This run uses the ASAP7 PDK with modified .lib files. The gates' delay, capacitance and power values were changed, so the results differ from those of the original ASAP7. The other PDK files (.lef, .gds, wire RC) are unchanged.

## config.mk

```make
export PLATFORM = asap7
export DESIGN_NAME = clk_div_multi
export DESIGN_NICKNAME = d
export VERILOG_FILES = /design/src/rtl/clk_div_multi.sv
export SDC_FILE = /design/constraint.sdc
export NUM_CORES = 1
export LEC_CHECK = 0
export BUFFER_PORTS_ARGS = -buffer_cell BUFx2_ASAP7_75t_R
export CAP_MARGIN = 5
export CELL_PAD_IN_SITES_DETAIL_PLACEMENT = 1
export CELL_PAD_IN_SITES_GLOBAL_PLACEMENT = 1
export CORE_MARGIN = 1.5
export CORE_UTILIZATION = 46
export CORNER = WC
export DETAILED_ROUTE_END_ITERATION = 6
export GPL_TIMING_DRIVEN = 0
export HOLD_SLACK_MARGIN = 8.0
export PLACE_DENSITY = 0.76
export SLEW_MARGIN = 40
export SYNTH_ARGS = -nofsm -noshare
export SYNTH_HDL_FRONTEND = slang
export SYNTH_SLANG_ARGS = --single-unit
export WC_NLDM_LIB_FILES = /design/modified/asap7sc7p5t_AO_RVT_SS_nldm_211120.lib /design/modified/asap7sc7p5t_INVBUF_RVT_SS_nldm_220122.lib /design/modified/asap7sc7p5t_OA_RVT_SS_nldm_211120.lib /design/modified/asap7sc7p5t_SIMPLE_RVT_SS_nldm_211120.lib /design/modified/asap7sc7p5t_SEQ_RVT_SS_nldm_220123.lib
```

## constraint.sdc

```tcl
# times in ps, capacitances in fF
create_clock -name clk50 -period 709 [get_ports clk50]
set_input_delay 35.45 -clock clk50 [delete_from_list [all_inputs] [get_ports clk50]]
set_output_delay 35.45 -clock clk50 [all_outputs]
set_load 5 [all_outputs]
```

## src/rtl/clk_div_multi.sv

```systemverilog
// clk_div_multi -- NCH independent programmable clock dividers on clk50.
//
// Each channel counts 0..div while it runs. The cycle where the count wraps
// toggles clk_out on the next edge, so the clk_out period is 2*(div+1)
// cycles. A one-cycle pulse strobe fires on the edge after count == pulse_off,
// but only when pulse_off < div. The wrap wins over the pulse.
// In one-shot mode a channel runs a single 0..div count after each rising
// edge of en, then stays idle until en falls and rises again.
//
// Config handshake: a transfer happens on a rising clk50 edge where
// cfg_valid && cfg_ready. cfg_ready is combinational and equals the inverse
// of the target channel's pending flag. It is forced high for valid channels
// while rst_n is low, and it is forced low for cfg_ch >= NCH. The master must
// hold cfg_ch/cfg_div/cfg_pulse/cfg_mode stable while cfg_valid is high.
// An accepted config goes into a shadow set. The shadow set moves to the
// active set at the channel's next wrap, or on the next edge if the channel
// is not busy, so a period is never cut short or stretched mid-count.
//
// Ports:
//   clk50      in   single clock; all logic is on its rising edge
//   rst_n      in   synchronous active-low reset
//   en         in   per-channel run enable [NCH]
//   cfg_valid  in   config request
//   cfg_ready  out  config can be accepted (combinational)
//   cfg_ch     in   target channel
//   cfg_div    in   new divide value [CNT_W]
//   cfg_pulse  in   new pulse offset [CNT_W]
//   cfg_mode   in   0 = continuous, 1 = one-shot
//   clk_out    out  divided clocks, registered [NCH]
//   pulse      out  one-cycle strobes, registered [NCH]
//   busy       out  channel counting, registered [NCH]
module clk_div_multi #(
  parameter int NCH       = 4,
  parameter int CNT_W     = 24,
  parameter int DEF_DIV   = 12_500_000,
  parameter int DEF_PULSE = 12_400_000,
  localparam int CH_W     = (NCH > 1) ? $clog2(NCH) : 1
) (
  input  logic             clk50,
  input  logic             rst_n,
  input  logic [NCH-1:0]   en,
  input  logic             cfg_valid,
  output logic             cfg_ready,
  input  logic [CH_W-1:0]  cfg_ch,
  input  logic [CNT_W-1:0] cfg_div,
  input  logic [CNT_W-1:0] cfg_pulse,
  input  logic             cfg_mode,
  output logic [NCH-1:0]   clk_out,
  output logic [NCH-1:0]   pulse,
  output logic [NCH-1:0]   busy
);

  localparam logic [CNT_W-1:0] DIV_RST  = CNT_W'(DEF_DIV);
  localparam logic [CNT_W-1:0] POFF_RST = CNT_W'(DEF_PULSE);

  logic [NCH-1:0][CNT_W-1:0] cnt_q, cnt_d;
  logic [NCH-1:0][CNT_W-1:0] div_q, div_d, poff_q, poff_d;
  logic [NCH-1:0][CNT_W-1:0] sdiv_q, sdiv_d, spoff_q, spoff_d;
  logic [NCH-1:0] mode_q, mode_d, smode_q, smode_d, pend_q, pend_d;
  logic [NCH-1:0] clk_q, clk_d, pulse_q, pulse_d, busy_q, busy_d, en_q, en_d;

  logic [NCH-1:0] running, wrap, rise;
  logic           xfer;

  // A channel advances only while it is already busy and still enabled.
  // The cycle en rises loads count 0, and counting starts on the next edge.
  assign running = busy_q & en;
  assign rise    = en & ~en_q;
  assign en_d    = en;

  for (genvar g = 0; g < NCH; g++) begin : g_wrap
    assign wrap[g] = running[g] & (cnt_q[g] == div_q[g]);
  end

  // Scan the channels instead of indexing pending directly, so an out-of-range
  // cfg_ch simply matches nothing and reads as not ready.
  always_comb begin
    cfg_ready = 1'b0;
    for (int i = 0; i < NCH; i++) begin
      if (32'(cfg_ch) == i) cfg_ready = ~rst_n | ~pend_q[i];
    end
  end

  assign xfer = cfg_valid & cfg_ready;

  always_comb begin
    cnt_d   = cnt_q;
    clk_d   = clk_q;
    pulse_d = '0;
    busy_d  = busy_q;
    div_d   = div_q;
    poff_d  = poff_q;
    mode_d  = mode_q;
    sdiv_d  = sdiv_q;
    spoff_d = spoff_q;
    smode_d = smode_q;
    pend_d  = pend_q;
    for (int i = 0; i < NCH; i++) begin
      if (!en[i]) begin
        cnt_d[i] = '0;
        clk_d[i] = 1'b0;
        busy_d[i] = 1'b0;
      end else begin
        if (running[i]) begin
          if (wrap[i]) begin
            cnt_d[i] = '0;
            clk_d[i] = ~clk_q[i];
          end else begin
            cnt_d[i]   = cnt_q[i] + 1'b1;
            pulse_d[i] = (cnt_q[i] == poff_q[i]) && (poff_q[i] < div_q[i]);
          end
        end
        // One-shot: busy on an en rise, held until the wrap. Continuous: busy
        // simply follows en one cycle later.
        if (mode_q[i]) busy_d[i] = rise[i] | (busy_q[i] & ~wrap[i]);
        else           busy_d[i] = 1'b1;
      end
      // Shadow-to-active swap only at period boundaries or while idle. A
      // transfer in this same cycle cannot collide with this swap, because a
      // transfer needs pending to be clear.
      if (pend_q[i] && (wrap[i] || !busy_q[i])) begin
        div_d[i]  = sdiv_q[i];
        poff_d[i] = spoff_q[i];
        mode_d[i] = smode_q[i];
        pend_d[i] = 1'b0;
      end
      if (xfer && (32'(cfg_ch) == i)) begin
        sdiv_d[i]  = cfg_div;
        spoff_d[i] = cfg_pulse;
        smode_d[i] = cfg_mode;
        pend_d[i]  = 1'b1;
      end
    end
  end

  always_ff @(posedge clk50) begin
    if (!rst_n) begin
      for (int i = 0; i < NCH; i++) begin
        cnt_q[i]   <= '0;
        div_q[i]   <= DIV_RST;
        poff_q[i]  <= POFF_RST;
        sdiv_q[i]  <= DIV_RST;
        spoff_q[i] <= POFF_RST;
      end
      mode_q  <= '0;
      smode_q <= '0;
      pend_q  <= '0;
      clk_q   <= '0;
      pulse_q <= '0;
      busy_q  <= '0;
      en_q    <= '0;
    end else begin
      cnt_q   <= cnt_d;
      div_q   <= div_d;
      poff_q  <= poff_d;
      sdiv_q  <= sdiv_d;
      spoff_q <= spoff_d;
      mode_q  <= mode_d;
      smode_q <= smode_d;
      pend_q  <= pend_d;
      clk_q   <= clk_d;
      pulse_q <= pulse_d;
      busy_q  <= busy_d;
      en_q    <= en_d;
    end
  end

  assign clk_out = clk_q;
  assign pulse   = pulse_q;
  assign busy    = busy_q;

endmodule

```

## asap7_excerpts/config.mk

```make
# From asap7/config.mk (excerpt)
# The design's config.mk overrides what is set with ?=.
export DONT_USE_CELLS          = *x1p*_ASAP7* *xp*_ASAP7*
export DONT_USE_CELLS          += SDF* ICG*
export IO_PLACER_H             ?= M4
export IO_PLACER_V             ?= M5
export MIN_ROUTING_LAYER       ?= M2
export MIN_CLK_ROUTING_LAYER   ?= M4
export MAX_ROUTING_LAYER       ?= M7
```

## asap7_excerpts/tech.lef

```lef
# From asap7/lef/asap7_tech_1x_201209.lef (excerpt)
LAYER M2
  TYPE ROUTING ;
  DIRECTION HORIZONTAL ;
  WIDTH 0.018 ;
  PITCH 0.045 0.036 ;
END M2
LAYER M3
  TYPE ROUTING ;
  DIRECTION VERTICAL ;
  PITCH 0.036 ;
  WIDTH 0.018 ;
END M3
LAYER M4
  TYPE ROUTING ;
  DIRECTION HORIZONTAL ;
  PITCH 0.048 ;
  WIDTH 0.024 ;
END M4
LAYER M5
  TYPE ROUTING ;
  DIRECTION VERTICAL ;
  PITCH 0.048 ;
  WIDTH 0.024 ;
END M5
LAYER M6
  TYPE ROUTING ;
  DIRECTION HORIZONTAL ;
  PITCH 0.064 ;
  WIDTH 0.032 ;
END M6
LAYER M7
  TYPE ROUTING ;
  DIRECTION VERTICAL ;
  PITCH 0.064 ;
  WIDTH 0.032 ;
  TYPE ROUTING ;
  DIRECTION VERTICAL ;
END M7
# From asap7/lef/asap7sc7p5t_28_R_1x_220121a.lef (excerpt)
SITE asap7sc7p5t
  CLASS CORE ;
  SIZE 0.054 BY 0.270 ;
END asap7sc7p5t
```

## asap7_excerpts/setRC.tcl

```tcl
# From asap7/setRC.tcl (excerpt)
# Resistance in kohm and capacitance in fF, per um of wire. Final timing uses extracted values instead.
set_layer_rc -layer M2 -resistance 4.62311E-02 -capacitance 1.84542E-01
set_layer_rc -layer M3 -resistance 3.63251E-02 -capacitance 1.53955E-01
set_layer_rc -layer M4 -resistance 2.03083E-02 -capacitance 1.89434E-01
set_layer_rc -layer M5 -resistance 1.93005E-02 -capacitance 1.71593E-01
set_layer_rc -layer M6 -resistance 1.18619E-02 -capacitance 1.76146E-01
set_layer_rc -layer M7 -resistance 1.25311E-02 -capacitance 1.47030E-01
set_wire_rc -signal -resistance 3.23151E-02 -capacitance 1.73323E-01
set_wire_rc -clock -resistance 5.13971E-02 -capacitance 1.44549E-01
```

## asap7_excerpts/modified/cells.lib

```liberty
/* Modified .lib (not the original ASAP7 values) */
/* An excerpt, not the whole library; the values are the modified ones that the flow read. It holds,
   for a selection of cell families, the type with the most total area after synthesis of the first
   run. It also covers part of the worst setup path after synthesis of the first run. Delay tables
   are given for some arcs of that path, cut to the rows and columns near its slews and loads. Of an
   arc's conditions, only those that set its delay on the path are kept. The other tables are
   samples, cut to their first index points. All files have the units and conditions of the first.
   Everything else is left out. */
/* /design/modified/asap7sc7p5t_AO_RVT_SS_nldm_211120.lib (modified) */
library (asap7sc7p5t_AO_RVT_SS_nldm_211120) {
  delay_model : table_lookup;
  capacitive_load_unit (1,ff);
  leakage_power_unit : "1pW";
  time_unit : "1ps";
  voltage_unit : "1V";
  nom_voltage : 0.63;
  lu_table_template (delay_template_7x7_x1) {
    variable_1 : input_net_transition;
    variable_2 : total_output_net_capacitance;
  }
  cell (AO21x1_ASAP7_75t_R) {
    area : 0.08748;
    leakage_power () {
      value : 1483.88;
    }
    pin (Y) {
      direction : output;
      function : "(A1 * A2) + (B)";
      max_capacitance : 46.08;
      timing () {
        related_pin : "A1";
        timing_sense : positive_unate;
        timing_type : combinational;
        cell_rise (delay_template_7x7_x1) {
          index_1 ("5, 10");
          index_2 ("0.72, 1.44");
          values ( \
            "34.5879, 41.9479", \
            "36.3578, 43.7223" \
          );
        }
      }
    }
    pin (A1) {
      direction : input;
      capacitance : 0.463055;
    }
    pin (A2) {
      direction : input;
      capacitance : 0.475427;
    }
    pin (B) {
      direction : input;
      capacitance : 0.476227;
    }
  }
}
/* /design/modified/asap7sc7p5t_INVBUF_RVT_SS_nldm_220122.lib (modified) */
library (asap7sc7p5t_INVBUF_RVT_SS_nldm_211120) {
  lu_table_template (delay_template_7x7_x1) {
    variable_1 : input_net_transition;
    variable_2 : total_output_net_capacitance;
  }
  cell (BUFx2_ASAP7_75t_R) {
    area : 0.0729;
    leakage_power () {
      value : 3206.03;
    }
    pin (Y) {
      direction : output;
      function : "A";
      max_capacitance : 92.16;
    }
    pin (A) {
      direction : input;
      capacitance : 0.58754;
    }
  }
  cell (BUFx3_ASAP7_75t_R) {
    area : 0.08748;
    pin (Y) {
      direction : output;
      function : "A";
      max_capacitance : 92.16;
      timing () {
        related_pin : "A";
        timing_sense : positive_unate;
        timing_type : combinational;
        cell_fall (delay_template_7x7_x1) {
          index_1 ("20, 40");
          index_2 ("1.44, 2.88, 5.76, 11.52");
          values ( \
            "39.4132, 43.854, 51.2608, 64.3617", \
            "48.5214, 52.9283, 60.3631, 73.4586" \
          );
        }
      }
    }
    pin (A) {
      direction : input;
      capacitance : 0.68174;
    }
  }
  cell (INVx1_ASAP7_75t_R) {
    area : 0.04374;
    leakage_power () {
      value : 1195.1;
    }
    pin (Y) {
      direction : output;
      function : "!A";
      max_capacitance : 46.08;
      timing () {
        related_pin : "A";
        timing_sense : negative_unate;
        timing_type : combinational;
        cell_rise (delay_template_7x7_x1) {
          index_1 ("5, 10, 20");
          index_2 ("0.72, 1.44, 2.88");
          values ( \
            "9.83667, 14.4771, 23.6399", \
            "11.5884, 16.2608, 25.4342", \
            "15.0579, 19.8285, 29.0224" \
          );
        }
      }
    }
    pin (A) {
      direction : input;
      capacitance : 0.671369;
    }
  }
}
/* /design/modified/asap7sc7p5t_OA_RVT_SS_nldm_211120.lib (modified) */
library (asap7sc7p5t_OA_RVT_SS_nldm_211120) {
  lu_table_template (delay_template_7x7_x1) {
    variable_1 : input_net_transition;
    variable_2 : total_output_net_capacitance;
  }
  power_lut_template (power_template_7x7_x1) {
    variable_1 : input_transition_time;
    variable_2 : total_output_net_capacitance;
  }
  cell (OA211x2_ASAP7_75t_R) {
    area : 0.11664;
    leakage_power () {
      value : 2132.48;
    }
    pin (Y) {
      direction : output;
      function : "(A1 * B * C) + (A2 * B * C)";
      max_capacitance : 92.16;
      timing () {
        related_pin : "A1";
        timing_sense : positive_unate;
        timing_type : combinational;
        cell_rise (delay_template_7x7_x1) {
          index_1 ("5, 10");
          index_2 ("1.44, 2.88");
          values ( \
            "41.6173, 48.7942", \
            "43.1435, 50.3029" \
          );
        }
      }
      internal_power () {
        related_pin : "C";
        when : "(!A1 * A2 * B)";
        rise_power (power_template_7x7_x1) {
          index_1 ("5, 10");
          index_2 ("1.44, 2.88, 5.76");
          values ( \
            "0.118247, 0.121346, 0.125752", \
            "0.117691, 0.120799, 0.125246" \
          );
        }
      }
    }
    pin (A1) {
      direction : input;
      capacitance : 0.484194;
    }
    pin (A2) {
      direction : input;
      capacitance : 0.515101;
    }
    pin (B) {
      direction : input;
      capacitance : 0.390488;
    }
    pin (C) {
      direction : input;
      capacitance : 0.401417;
    }
  }
}
/* /design/modified/asap7sc7p5t_SIMPLE_RVT_SS_nldm_211120.lib (modified) */
library (asap7sc7p5t_SIMPLE_RVT_SS_nldm_211120) {
  lu_table_template (delay_template_7x7_x1) {
    variable_1 : input_net_transition;
    variable_2 : total_output_net_capacitance;
  }
  power_lut_template (power_template_7x7_x1) {
    variable_1 : input_transition_time;
    variable_2 : total_output_net_capacitance;
  }
  cell (AND2x2_ASAP7_75t_R) {
    area : 0.08748;
    pin (Y) {
      direction : output;
      function : "(A * B)";
      max_capacitance : 92.16;
      timing () {
        related_pin : "B";
        timing_sense : positive_unate;
        timing_type : combinational;
        cell_rise (delay_template_7x7_x1) {
          index_1 ("20, 40");
          index_2 ("1.44, 2.88, 5.76");
          values ( \
            "42.3925, 49.7023, 62.6218", \
            "50.5093, 57.7893, 70.6804" \
          );
        }
      }
    }
    pin (A) {
      direction : input;
      capacitance : 0.398271;
    }
    pin (B) {
      direction : input;
      capacitance : 0.436445;
    }
  }
  cell (AND3x1_ASAP7_75t_R) {
    area : 0.08748;
    leakage_power () {
      value : 2623.57;
    }
    pin (Y) {
      direction : output;
      function : "(A * B * C)";
      max_capacitance : 46.08;
    }
    pin (A) {
      direction : input;
      capacitance : 0.488315;
    }
    pin (B) {
      direction : input;
      capacitance : 0.454908;
    }
    pin (C) {
      direction : input;
      capacitance : 0.454205;
    }
  }
  cell (MAJx2_ASAP7_75t_R) {
    area : 0.13122;
    leakage_power () {
      value : 3174.97;
    }
    pin (Y) {
      direction : output;
      function : "(A * B) + (A * C) + (B * C)";
      max_capacitance : 92.16;
      timing () {
        related_pin : "A";
        timing_sense : positive_unate;
        timing_type : combinational;
        cell_rise (delay_template_7x7_x1) {
          index_1 ("5, 10");
          index_2 ("1.44, 2.88, 5.76");
          values ( \
            "51.0531, 60.5352, 76.9554", \
            "53.509, 62.9647, 79.4049" \
          );
        }
      }
    }
    pin (A) {
      direction : input;
      capacitance : 0.561439;
    }
    pin (B) {
      direction : input;
      capacitance : 1.05669;
    }
    pin (C) {
      direction : input;
      capacitance : 0.891447;
    }
  }
  cell (NAND2x1_ASAP7_75t_R) {
    area : 0.08748;
    leakage_power () {
      value : 1601.24;
    }
    pin (Y) {
      direction : output;
      function : "(!A) + (!B)";
      max_capacitance : 46.08;
      timing () {
        related_pin : "A";
        timing_sense : negative_unate;
        timing_type : combinational;
        cell_rise (delay_template_7x7_x1) {
          index_1 ("5, 10");
          index_2 ("0.72, 1.44");
          values ( \
            "18.7193, 24.6549", \
            "20.7755, 26.7621" \
          );
        }
      }
      internal_power () {
        related_pin : "B";
        rise_power (power_template_7x7_x1) {
          index_1 ("5, 10, 20");
          index_2 ("0.72, 1.44");
          values ( \
            "0.148641, 0.15329", \
            "0.142536, 0.148357", \
            "0.137796, 0.140936" \
          );
        }
      }
    }
    pin (A) {
      direction : input;
      capacitance : 0.887903;
    }
    pin (B) {
      direction : input;
      capacitance : 0.887466;
    }
  }
  cell (NOR2x1_ASAP7_75t_R) {
    area : 0.08748;
    leakage_power () {
      value : 1636.56;
    }
    pin (Y) {
      direction : output;
      function : "(!A * !B)";
      max_capacitance : 46.08;
      timing () {
        related_pin : "A";
        timing_sense : negative_unate;
        timing_type : combinational;
        cell_rise (delay_template_7x7_x1) {
          index_1 ("5, 10, 20");
          index_2 ("0.72, 1.44");
          values ( \
            "17.4309, 23.2435", \
            "19.471, 25.3267", \
            "23.0027, 28.9023" \
          );
        }
      }
    }
    pin (A) {
      direction : input;
      capacitance : 1.07183;
    }
    pin (B) {
      direction : input;
      capacitance : 1.08945;
    }
  }
  cell (OR2x2_ASAP7_75t_R) {
    area : 0.08748;
    leakage_power () {
      value : 1781.12;
    }
    pin (Y) {
      direction : output;
      function : "(A) + (B)";
      max_capacitance : 92.16;
      timing () {
        related_pin : "B";
        timing_sense : positive_unate;
        timing_type : combinational;
        cell_fall (delay_template_7x7_x1) {
          index_1 ("10, 20, 40, 80, 160");
          index_2 ("1.44, 2.88");
          values ( \
            "44.6049, 51.0802", \
            "48.1057, 54.5962", \
            "55.8449, 62.2841", \
            "68.1149, 74.8423", \
            "84.3323, 91.4391" \
          );
        }
      }
    }
    pin (A) {
      direction : input;
      capacitance : 0.397349;
    }
    pin (B) {
      direction : input;
      capacitance : 0.40893;
    }
  }
  cell (XOR2x2_ASAP7_75t_R) {
    area : 0.16038;
    leakage_power () {
      value : 6319.74;
    }
    pin (Y) {
      direction : output;
      function : "(A * !B) + (!A * B)";
      max_capacitance : 92.16;
      timing () {
        related_pin : "B";
        timing_sense : negative_unate;
        timing_type : combinational;
        when : "A";
        cell_rise (delay_template_7x7_x1) {
          index_1 ("20, 40, 80");
          index_2 ("1.44, 2.88, 5.76");
          values ( \
            "96.9909, 107.88, 126.626", \
            "109.079, 119.938, 138.715", \
            "127.105, 137.937, 156.746" \
          );
        }
      }
    }
    pin (A) {
      direction : input;
      capacitance : 0.940453;
    }
    pin (B) {
      direction : input;
      capacitance : 1.00028;
    }
  }
}
/* /design/modified/asap7sc7p5t_SEQ_RVT_SS_nldm_220123.lib (modified) */
library (asap7sc7p5t_SEQ_RVT_SS_nldm_220123) {
  lu_table_template (delay_template_7x7) {
    variable_1 : input_net_transition;
    variable_2 : total_output_net_capacitance;
  }
  power_lut_template (passive_power_template_7x1) {
    variable_1 : input_transition_time;
  }
  cell (DFFHQNx1_ASAP7_75t_R) {
    area : 0.2916;
    leakage_power () {
      value : 4470.5;
    }
    pin (QN) {
      direction : output;
      function : "IQN";
      max_capacitance : 46.08;
      timing () {
        related_pin : "CLK";
        timing_sense : non_unate;
        timing_type : rising_edge;
        cell_fall (delay_template_7x7) {
          index_1 ("5, 10");
          index_2 ("2.88, 5.76, 11.52");
          values ( \
            "91.2327, 110.463, 141.974", \
            "93.0726, 112.308, 143.814" \
          );
        }
      }
    }
    pin (CLK) {
      direction : input;
      capacitance : 0.522566;
      internal_power () {
        when : "(!D * !QN)";
        fall_power (passive_power_template_7x1) {
          index_1 ("5, 10, 20");
          values ( \
            "0.555101, 0.552515, 0.547475" \
          );
        }
      }
    }
    pin (D) {
      direction : input;
      capacitance : 0.613929;
    }
    ff (IQN,IQNN) {
      clocked_on : "CLK";
      next_state : "!D";
    }
  }
}
```

(results with the modified .lib)
== Use of the excerpt's cells after synthesis of the first run ==
Instances and area
  DFFHQNx1: count 508, area of all instances 148.133 µm²
  NAND2x1: count 371, area of all instances 32.455 µm²
  OA211x2: count 244, area of all instances 28.460 µm²
  AND3x1: count 220, area of all instances 19.246 µm²
  XOR2x2: count 113, area of all instances 18.123 µm²
  AO21x1: count 136, area of all instances 11.897 µm²
  OR2x2: count 129, area of all instances 11.285 µm²
  BUFx2: count 134, area of all instances 9.769 µm²
  INVx1: count 210, area of all instances 9.185 µm²
  NOR2x1: count 85, area of all instances 7.436 µm²
  AND2x2: count 74, area of all instances 6.474 µm²
  MAJx2: count 18, area of all instances 2.362 µm²
  BUFx3: count 13, area of all instances 1.137 µm²
  types not in the excerpt (25): count 415, area of all instances 53.130 µm²
  total: count 2670, area of all instances 359.091 µm²

== Worst setup path after synthesis of the first run, arc by arc ==
OpenSTA, ideal clock, no wires.
Start of the path
  path type: register -> register
  launch clock arrival: 0.0 ps
Arcs
  DFFHQNx1: arc CLK->QN, edges rise->fall, slew at the input 0.0 ps, fanout 6, load capacitance 4.09 fF, cell delay 97.5 ps, arrival at the output 97.5 ps
  OR5x1: arc D->Y, edges fall->fall, slew at the input 66.8 ps, fanout 5, load capacitance 2.57 fF, cell delay 118.5 ps, arrival at the output 215.9 ps
  OR5x1: arc E->Y, edges fall->fall, slew at the input 57.3 ps, fanout 1, load capacitance 0.68 fF, cell delay 97.5 ps, arrival at the output 313.5 ps
  BUFx3: arc A->Y, edges fall->fall, slew at the input 32.4 ps, fanout 8, load capacitance 5.21 fF, cell delay 55.5 ps, arrival at the output 369.0 ps
  OR2x2: arc B->Y, edges fall->fall, slew at the input 32.6 ps, fanout 3, load capacitance 1.73 fF, cell delay 54.3 ps, arrival at the output 423.3 ps
  OR5x1: arc E->Y, edges fall->fall, slew at the input 25.7 ps, fanout 3, load capacitance 1.74 fF, cell delay 104.2 ps, arrival at the output 527.4 ps
  OR2x2: arc B->Y, edges fall->fall, slew at the input 47.0 ps, fanout 2, load capacitance 1.44 fF, cell delay 58.0 ps, arrival at the output 585.4 ps
  XOR2x2: arc B->Y, edges fall->rise, slew at the input 23.2 ps, fanout 1, load capacitance 0.44 fF, cell delay 91.4 ps, arrival at the output 676.8 ps
  AND2x2: arc B->Y, edges rise->rise, slew at the input 25.3 ps, fanout 1, load capacitance 0.61 fF, cell delay 40.4 ps, arrival at the output 717.2 ps
End of the path
  data arrival time: 717.2 ps
  required time: 679.2 ps
  setup slack: -38.0 ps

(results with the modified .lib)
==> results of run 1 <==
==> layout make-up <==
cell class                      instances  area, sq um  share of cell area, %
Multi-Input combinational cell       1806        195.0                  46.78
Sequential cell                       508        148.2                  35.55
Timing Repair Buffer                  384        30.18                  7.241
Buffer                                143        13.78                  3.306
Clock buffer                           45        11.81                  2.833
Inverter                              210        9.185                  2.204
Tap cell                              258        7.523                  1.805
Clock inverter                          5        1.166                 0.2798
==> power by group <==
group	total (mW)	leakage [nW]	internal, mW	switching (mW)
registers	0.865	2070	0.846	0.0174
clock network	0.567	446	0.299	0.268
logic	0.136	6130	0.0622	0.0682
==> critical path: stages (launching register included) <==
cell      delay [ps]
DFFHQNx1          98
XOR2x2            92
OR4x1             72
OR5x1             90
OR4x1             81
OA31x2            70
NOR2x2            47
BUFx3             59
BUFx6f            43
NAND2x1           21
OA211x2           62
==> cells by family (layout without fill, tap and decap cells) <==
kind of cell    count (synthesis)  in the layout  share of synthesized area (%)
simple gates                 1038           1042                          25.84
flops                         508            508                          41.25
fa+ha+maj                      18             18                         0.6578
compound gates                529            529                          16.85
buf+inv                       360            787                          5.701
xor+xnor                      217            217                          9.700
==> per-stage QoR <==
step | area, sq um | total power, mW | worst slack, ps | hold WS [ps]
after global placement | 373.4 | 1.007 | -90.10 | 119.3
after floorplan | 360.8 | 0.9769 | -23.64 | 61.54
after global routing | 416.8 | 1.594 | -46.62 | 8.865
after detailed placement | 373.4 | 1.008 | -91.53 | 118.1
final | 416.8 | 1.568 | -38.94 | 13.53
after CTS | 409.6 | 1.563 | -27.06 | 9.056
==> state kept, by name, indices dropped and copies added, names as in the netlist <==
signal and cells:
busy 4, clk_out 4, cnt_q 96, div_q 96, en_q 4, mode_q 4
pend_q 4, poff_q 96, pulse 4, sdiv_q 96, smode_q 4, spoff_q 96
==> metal layers <==
metal / share of wire (%) / up-vias / track usage, % / wire length, um
M1: - / 9921 / - / -
M2: 39 / 15270 / 29.59 / 4065
M3: 49 / 1517 / 25.69 / 5076
M4: 8.4 / 225 / 2.044 / 872
M5: 3.0 / 4 / 2.380 / 315
M6: 0.0097 / 0 / 0 / 1
M7: 0 / - / 0 / 0
==> cell usage in the layout (no fill, tap or decap), types with 48 or more instances in the layout <==
master	synthesis	final
OR2x2	129	126
DFFHQNx1	508	506
NAND2x1	371	323
AND3x1	220	218
OA211x2	244	244
AND2x2	74	66
OR4x1	51	51
XOR2x2	113	113
AO21x1	136	136
INVx1	210	210
NAND2x2	0	48
BUFx2	134	451
OR3x1	59	57
NOR2x1	85	82
XNOR2x2	102	102
==> worst paths after layout <==
kind	endpoint	cells past startpoint
worst max-delay path	div_q[7]	10
worst min-delay path	sdiv_q[5]	5
worst max register to register	div_q[7]	10
worst min register to register	div_q[23]	2
==> repair_timing <==
action                                  in CTS  in global routing
gates cloned                                14                 12
setup buffers                               90                 33
hold buffers                               170                  0
endpoints found under the hold margin      241                  0
pin swaps                                   47                 33
endpoints found under the setup margin     226                219
resized for setup                          102                 93
==> run metrics, run 1 <==
reg2reg setup slack -39 ps; fin nets 3139; iteration-0 DRC count of the detailed router 614; drt pass-1 iters 4; pin count of the biggest net entering global routing 25; Critical path origin cnt_q[15]; Setup crit start kind register; Synth area leaders DFFHQNx1, NAND2x1, OA211x2, AND3x1, XOR2x2; Distinct cells, synth 38; Hold Vio Cnt, Final 0; TNS Setup -4417 ps; Worst-Margin Slew 174.7 ps; register area share after synthesis 41.25%; failing checks setup timing; Worst Setup Path Type register to register; achievable frequency 1.337 GHz; Gate Count Post-Synth 2670; HP Class input pin to register; ANT nets after route 0; RSZ-0062 raised after global routing true; Post-synth ARST share 0%; std cell rows 103; dpl hpwl 7.430 mm; first-pass GRT wire length 14.80 mm; Root Driver BUFx8; worst endpoint required time 908 ps; period utilization 105.5%; Synth Flop Type DFFHQNx1; I/O Buffers 69; Die Wd 30.94 um; Die H 30.94 um; post-synth net total 2728; final core utilization 53.68%; Layout Skew 24.65 ps; CP Data Arrival Time 947 ps; top-count cell post-synth DFFHQNx1; gr usage total 12.33%; WL final 10.33 mm; hold_sp cfg_div[5]; total of max-cap violations 0; reg2reg start cnt_q[15]; grt total ovfl 0; Area Growth Syn to Fin 16.07%; syn_area_per_cell 0.1345 sq um; H-tree Lvls 1; DRC Markers 0; fin. max-slew vios 0; Sinks on Clock Net 508; leakage power 8638 nW; fin cells 3359; num ports 71; Max transition margin 45.40%; area of the core 776.4 sq um; Synthesis Warnings 1; share of layout cells above drive strength 1 43.47%; routed vias 26940; Inst Count DP 2997; Fillers 5220; area leader, netlist DFFHQNx1; vias in the first global route 24340; synthesized flop and latch total 508; Netlist Area Pre-Place 359.1 sq um; Post-synth top cells DFFHQNx1, NAND2x1, OA211x2; Max FO, Critical Path 5; drt wl/cell 3.076 um; clock buffers created by TritonCTS 28; die footprint 957.2 sq um; Starting Density 46.25%; CP endpoint kind register; final setup violation count 191; # diodes 0; clk buf depth 3; outcome complete, but fails checks; Max rail drop VDD 2.910 mV; Final Wtd Congestion 0.6395; Clock Latency Late Sink 211 ps; pwr dens 3763 nW/um^2; routed vias/inst 8.019; CTS tree done; Tmin final 747.9 ps; final worst slack -38.94 ps; Synth top area share 41.25%; Clock transition at path regs 43 ps
Note: power is estimated with default switching activity, not from simulation.
==> run 2, diff against run 1 <==
Settings changed: CELL_PAD_IN_SITES_DETAIL_PLACEMENT 1 to unset, CELL_PAD_IN_SITES_GLOBAL_PLACEMENT 1 to unset, CORE_UTILIZATION 46 to 57, PLACE_DENSITY 0.76 to 0.77.
Clock period 709 ps to 610 ps, I/O delays scaled along.
(results with the modified .lib)
==> run metrics, run 2 (synthesis gave the netlist of run 1 again) <==
failing checks setup timing; Sinks on Clock Net 508; area of the core 622.4 sq um; Worst-Margin Slew 152.7 ps; Max rail drop VDD 2.315 mV; Inst Count DP 2923; pin count of the biggest net entering global routing 27; Clock transition at path regs 38 ps; achievable frequency 1.331 GHz; num ports 71; Die Wd 28.10 um; Starting Density 57.70%; commonest non-fill, non-tap cell in the layout DFFHQNx1; Hold Vio Cnt, Final 0; DRC Markers 0; I/O Buffers 69; RSZ-0062 raised after global routing true; die footprint 789.6 sq um; Root Driver BUFx8; std cell rows 92; Layout Skew 23.45 ps; CP Data Arrival Time 944 ps; iteration-0 DRC count of the detailed router 831; routed vias/inst 8.188; commonest cells after routing, fill and taps aside DFFHQNx1, BUFx2, NAND2x1, OA211x2; fin. max-slew vios 0; clk buf depth 3; Max FO, Critical Path 7; Setup crit start kind register; WL final 9.382 mm; final setup violation count 279; fin cells 3324; total of max-cap violations 0; final worst slack -141.1 ps; worst endpoint required time 803 ps; WHS 16.00 ps; Final Wtd Congestion 0.6173; period utilization 123.1%; Worst Setup Path Type register to register; outcome complete, but fails checks; Clock Latency Late Sink 205 ps; Area Growth Syn to Fin 17.86%; Max transition margin 52.29%; leakage power 9059 nW; vias in the first global route 23710; CTS tree done; ANT nets after route 0; drt pass-1 iters 6; first-pass GRT wire length 13.71 mm; Die H 28.10 um; dpl hpwl 6.684 mm; # diodes 0; clock buffers created by TritonCTS 27; CP endpoint kind register; routed vias 27220; H-tree Lvls 1; share of layout cells above drive strength 1 45.51%; gr usage total 13.67%; fin nets 3178; Tmin final 751.1 ps; TNS Setup -28399 ps; grt total ovfl 0; drt wl/cell 2.823 um; pwr dens 4240 nW/um^2; HP Class input pin to register
[run 2: cell count changes in the layout (fill, tap and decap cells not counted), moves of 10 or more]
| cell | before | now |
|---|---|---|
| NAND2x1 | 323 | 297 |
| NAND2x2 | 48 | 74 |
| BUFx6f | 39 | 63 |
| BUFx3 | 24 | 45 |
| AND2x2 | 66 | 47 |
| AND2x4 | 8 | 27 |
| BUFx2 | 451 | 440 |
| AND3x4 | 1 | 11 |
[run 2: cell type report]
class | count | area (sq um)
plain buffers | 142 | 14.41
clock buffers | 42 | 11.05
clock inverters | 7 | 0.8456
fillers | 2895 | 199.2
inverters | 210 | 9.200
multi-input cells | 1808 | 199.2
flip-flops and latches | 508 | 148.2
well taps | 184 | 5.365
repair buffers | 423 | 34.90
[run 2: power breakdown]
group	internal [mW]	switching [mW]
clock	0.324	0.303
combinational	0.0756	0.0793
sequential	0.983	0.0205
total	1.38	0.403
[run 2: worst paths after layout]
| kind | start | to | slack (ps) | cells past startpoint |
|---|---|---|---|---|
| worst min-delay path | cfg_pulse[9] | spoff_q[81] | 16 | 5 |
| worst max register to register | div_q[1] | div_q[2] | -141 | 9 |
| worst min register to register | spoff_q[7] | poff_q[7] | 106 | 2 |
| worst max-delay path | div_q[1] | div_q[2] | -141 | 9 |
[run 2: worst max-delay path, cell delays in order, from the launching register on]
cell      delay (ps)
DFFHQNx1          99
XOR2x2            91
OR4x1             74
OR5x1             82
OR4x1             81
OA31x2            73
NOR2x2            77
BUFx6f            74
NAND2x2           20
OA211x2           62
[run 2: metal layers]
metal  wire [um]  GRT usage [%]
M2          3359          32.13
M3          4599          28.56
M4          1129          3.077
M5           291          2.521
M6             2              0
M7             0              0
[run 2: stage by stage]
step / instance area (sq um) / total power, mW / util (%) / setup slack, ps
2_1_floorplan: 363.1 / 1.137 / - / -122.6
3_3_place_gp: 373.5 / 1.169 / 60.01 / -205.6
3_5_place_dp: 373.5 / 1.171 / 60.01 / -206.0
4_1_cts: 417.0 / 1.789 / 67.00 / -133.0
5_1_grt: 423.2 / 1.820 / 68.00 / -146.4
6_report: 423.2 / 1.795 / 68.00 / -141.1
[run 2: repair_timing]
| item | in CTS | in global routing |
|---|---|---|
| cloned | 30 | 2 |
| setup endpoints to repair | 296 | 310 |
| hold endpoints to repair | 242 | 0 |
| setup buffers | 118 | 55 |
| gates resized for setup | 210 | 66 |
| pin swaps | 117 | 99 |
| hold buffers | 164 | 0 |
==> run 3, diff against run 2 <==
Settings changed: CORE_UTILIZATION 57 to 55, PLACE_DENSITY 0.77 to 0.75.
(results with the modified .lib)
==> run metrics, run 3 (synthesis gave the netlist of run 1 again) <==
CP max stage cell DFFHQNx1; Sw Pwr 0.4165 mW; fin. max-slew vios 0; P_int 1.361 mW; commonest cells after routing, fill and taps aside DFFHQNx1, BUFx2, NAND2x1, OA211x2, AND3x1; CP cell instances XOR2x2, OR4x1, OR5x1, OR4x1, OA31x2, NOR2x2, BUFx6f, BUFx12f, NAND2x2, OA211x2; I/O Buffers 69; Logic pwr share 9.0%; worst setup path end mode_q[0]; drt pass-1 iters 4; Fillers 3091; hold_sp cfg_div[0]; Max FO, Critical Path 5; H-tree Lvls 1; Seq pwr share 56.2%; grt total ovfl 0; Setup crit start kind register; share of layout cells above drive strength 1 44.91%; std cell rows 94; vias in the first global route 23880; Die H 28.55 um; num ports 71; commonest non-fill, non-tap cell in the layout DFFHQNx1; period utilization 124.7%; outcome complete, but fails checks; Root Driver BUFx8; Final Wtd Congestion 0.6274; Sinks on Clock Net 508; Worst-Margin Slew 143.1 ps; CTS tree done; reg2reg setup slack -150 ps; Die Wd 28.55 um; total of max-cap violations 0; final core utilization 65.65%; gr usage total 13.24%; reg2reg start div_q[1]; CP endpoint kind register; Worst Setup Path Type register to register; CP Data Arrival Time 954 ps; RSZ-0062 raised after global routing true; drt wl/cell 2.836 um; final setup violation count 276; fin nets 3172; Max transition margin 55.28%; TNS Setup -28903 ps; pin count of the biggest net entering global routing 29; final worst slack -150.4 ps; worst endpoint required time 804 ps; Area Growth Syn to Fin 18.26%; Sw Ratio 23.31%; CP most frequent cell OR4x1; clk buf depth 3; first-pass GRT wire length 13.74 mm; dpl hpwl 6.755 mm; clock share of power 34.8%; die footprint 815.2 sq um; ANT nets after route 0; leakage power 9131 nW; failing checks setup timing; # diodes 0; Tmin final 760.4 ps; WL final 9.556 mm; Clock Latency Late Sink 205 ps; Clock transition at path regs 40 ps; routed vias/inst 8.061; Starting Density 55.51%; iteration-0 DRC count of the detailed router 750; achievable frequency 1.315 GHz; pwr dens 4208 nW/um^2; worst reg2reg endpoint mode_q[0]; worst r2r path cells 10; Layout Skew 22.47 ps; overall power 1.787 mW; HP Class input pin to register; DRC Markers 0; worst slack, placed -202.2 ps; Critical path origin div_q[1]; clock buffers created by TritonCTS 27; Hold Vio Cnt, Final 0; routed vias 27160; worst stage delay on the critical path 98 ps; Max rail drop VDD 2.935 mV; area of the core 646.9 sq um
run 3: through the flow:
| stage | instances | instance area [sq um] | hold slack (ps) |
|---|---|---|---|
| 3_3_place_gp | 2975 | 375.0 | 117.9 |
| 3_5_place_dp | 2975 | 375.0 | 117.5 |
| 5_1_grt | 3369 | 424.7 | 9.335 |
| 6_report | 3369 | 424.7 | 14.04 |
| 2_1_floorplan | 2670 | 363.1 | 56.59 |
| 4_1_cts | 3299 | 414.4 | 8.580 |
run 3: final cells by class:
type / instances / area, sq um / share of cell area (%)
Inverter: 210 / 9.200 / 2.166
Multi-Input combinational cell: 1807 / 198.6 / 46.78
Buffer: 144 / 15.09 / 3.554
Clock inverter: 12 / 2.070 / 0.4875
Tap cell: 236 / 6.882 / 1.621
Sequential cell: 508 / 148.2 / 34.90
Timing Repair Buffer: 416 / 34.60 / 8.147
Clock buffer: 36 / 9.958 / 2.345
run 3: routing by layer:
metal  routed length (um)  vias up  GRT usage [%]
M1                      -     9985              -
M2                   3507    14950          31.02
M3                   4580     1949          26.79
M4                   1042      272          3.078
M5                    420        4          3.602
M6                      4        0              0
M7                      0        -              0
run 3: what timing repair did:
action,in CTS,in global routing
pin swaps,92,82
gates cloned,25,12
hold buffers,157,1
setup endpoints to repair,296,322
resized for setup,150,123
setup buffers,98,63
endpoints found under the hold margin,238,3
run 3: how the worst min path moves through the flow:
stage	to	slack [ps]	depth (start not counted)
2_1_floorplan	en_q[1]	57	2
3_3_place_gp	div_q[23]	118	2
3_5_place_dp	div_q[23]	118	2
4_1_cts	spoff_q[71]	9	5
5_1_grt	spoff_q[24]	9	5
6_report	sdiv_q[72]	14	5
run 3: power by group through the flow:
stage | Combinational [mW] | Sequential [mW] | Clock [mW]
CTS | 0.153 | 1.00 | 0.620
global placement | 0.127 | 1.04 | 0
detailed placement | 0.129 | 1.04 | 0
finish | 0.161 | 1.00 | 0.621
global route | 0.166 | 1.00 | 0.643
floorplan | 0.0977 | 1.04 | 0
run 3: worst max-delay path: cells and delay by family, from the launching register on:
| family | cells | cell delay, ps |
|---|---|---|
| flops | 1 | 98 |
| buf+inv | 2 | 116 |
| simple gates | 5 | 303 |
| compound gates | 2 | 133 |
| xor+xnor | 1 | 92 |
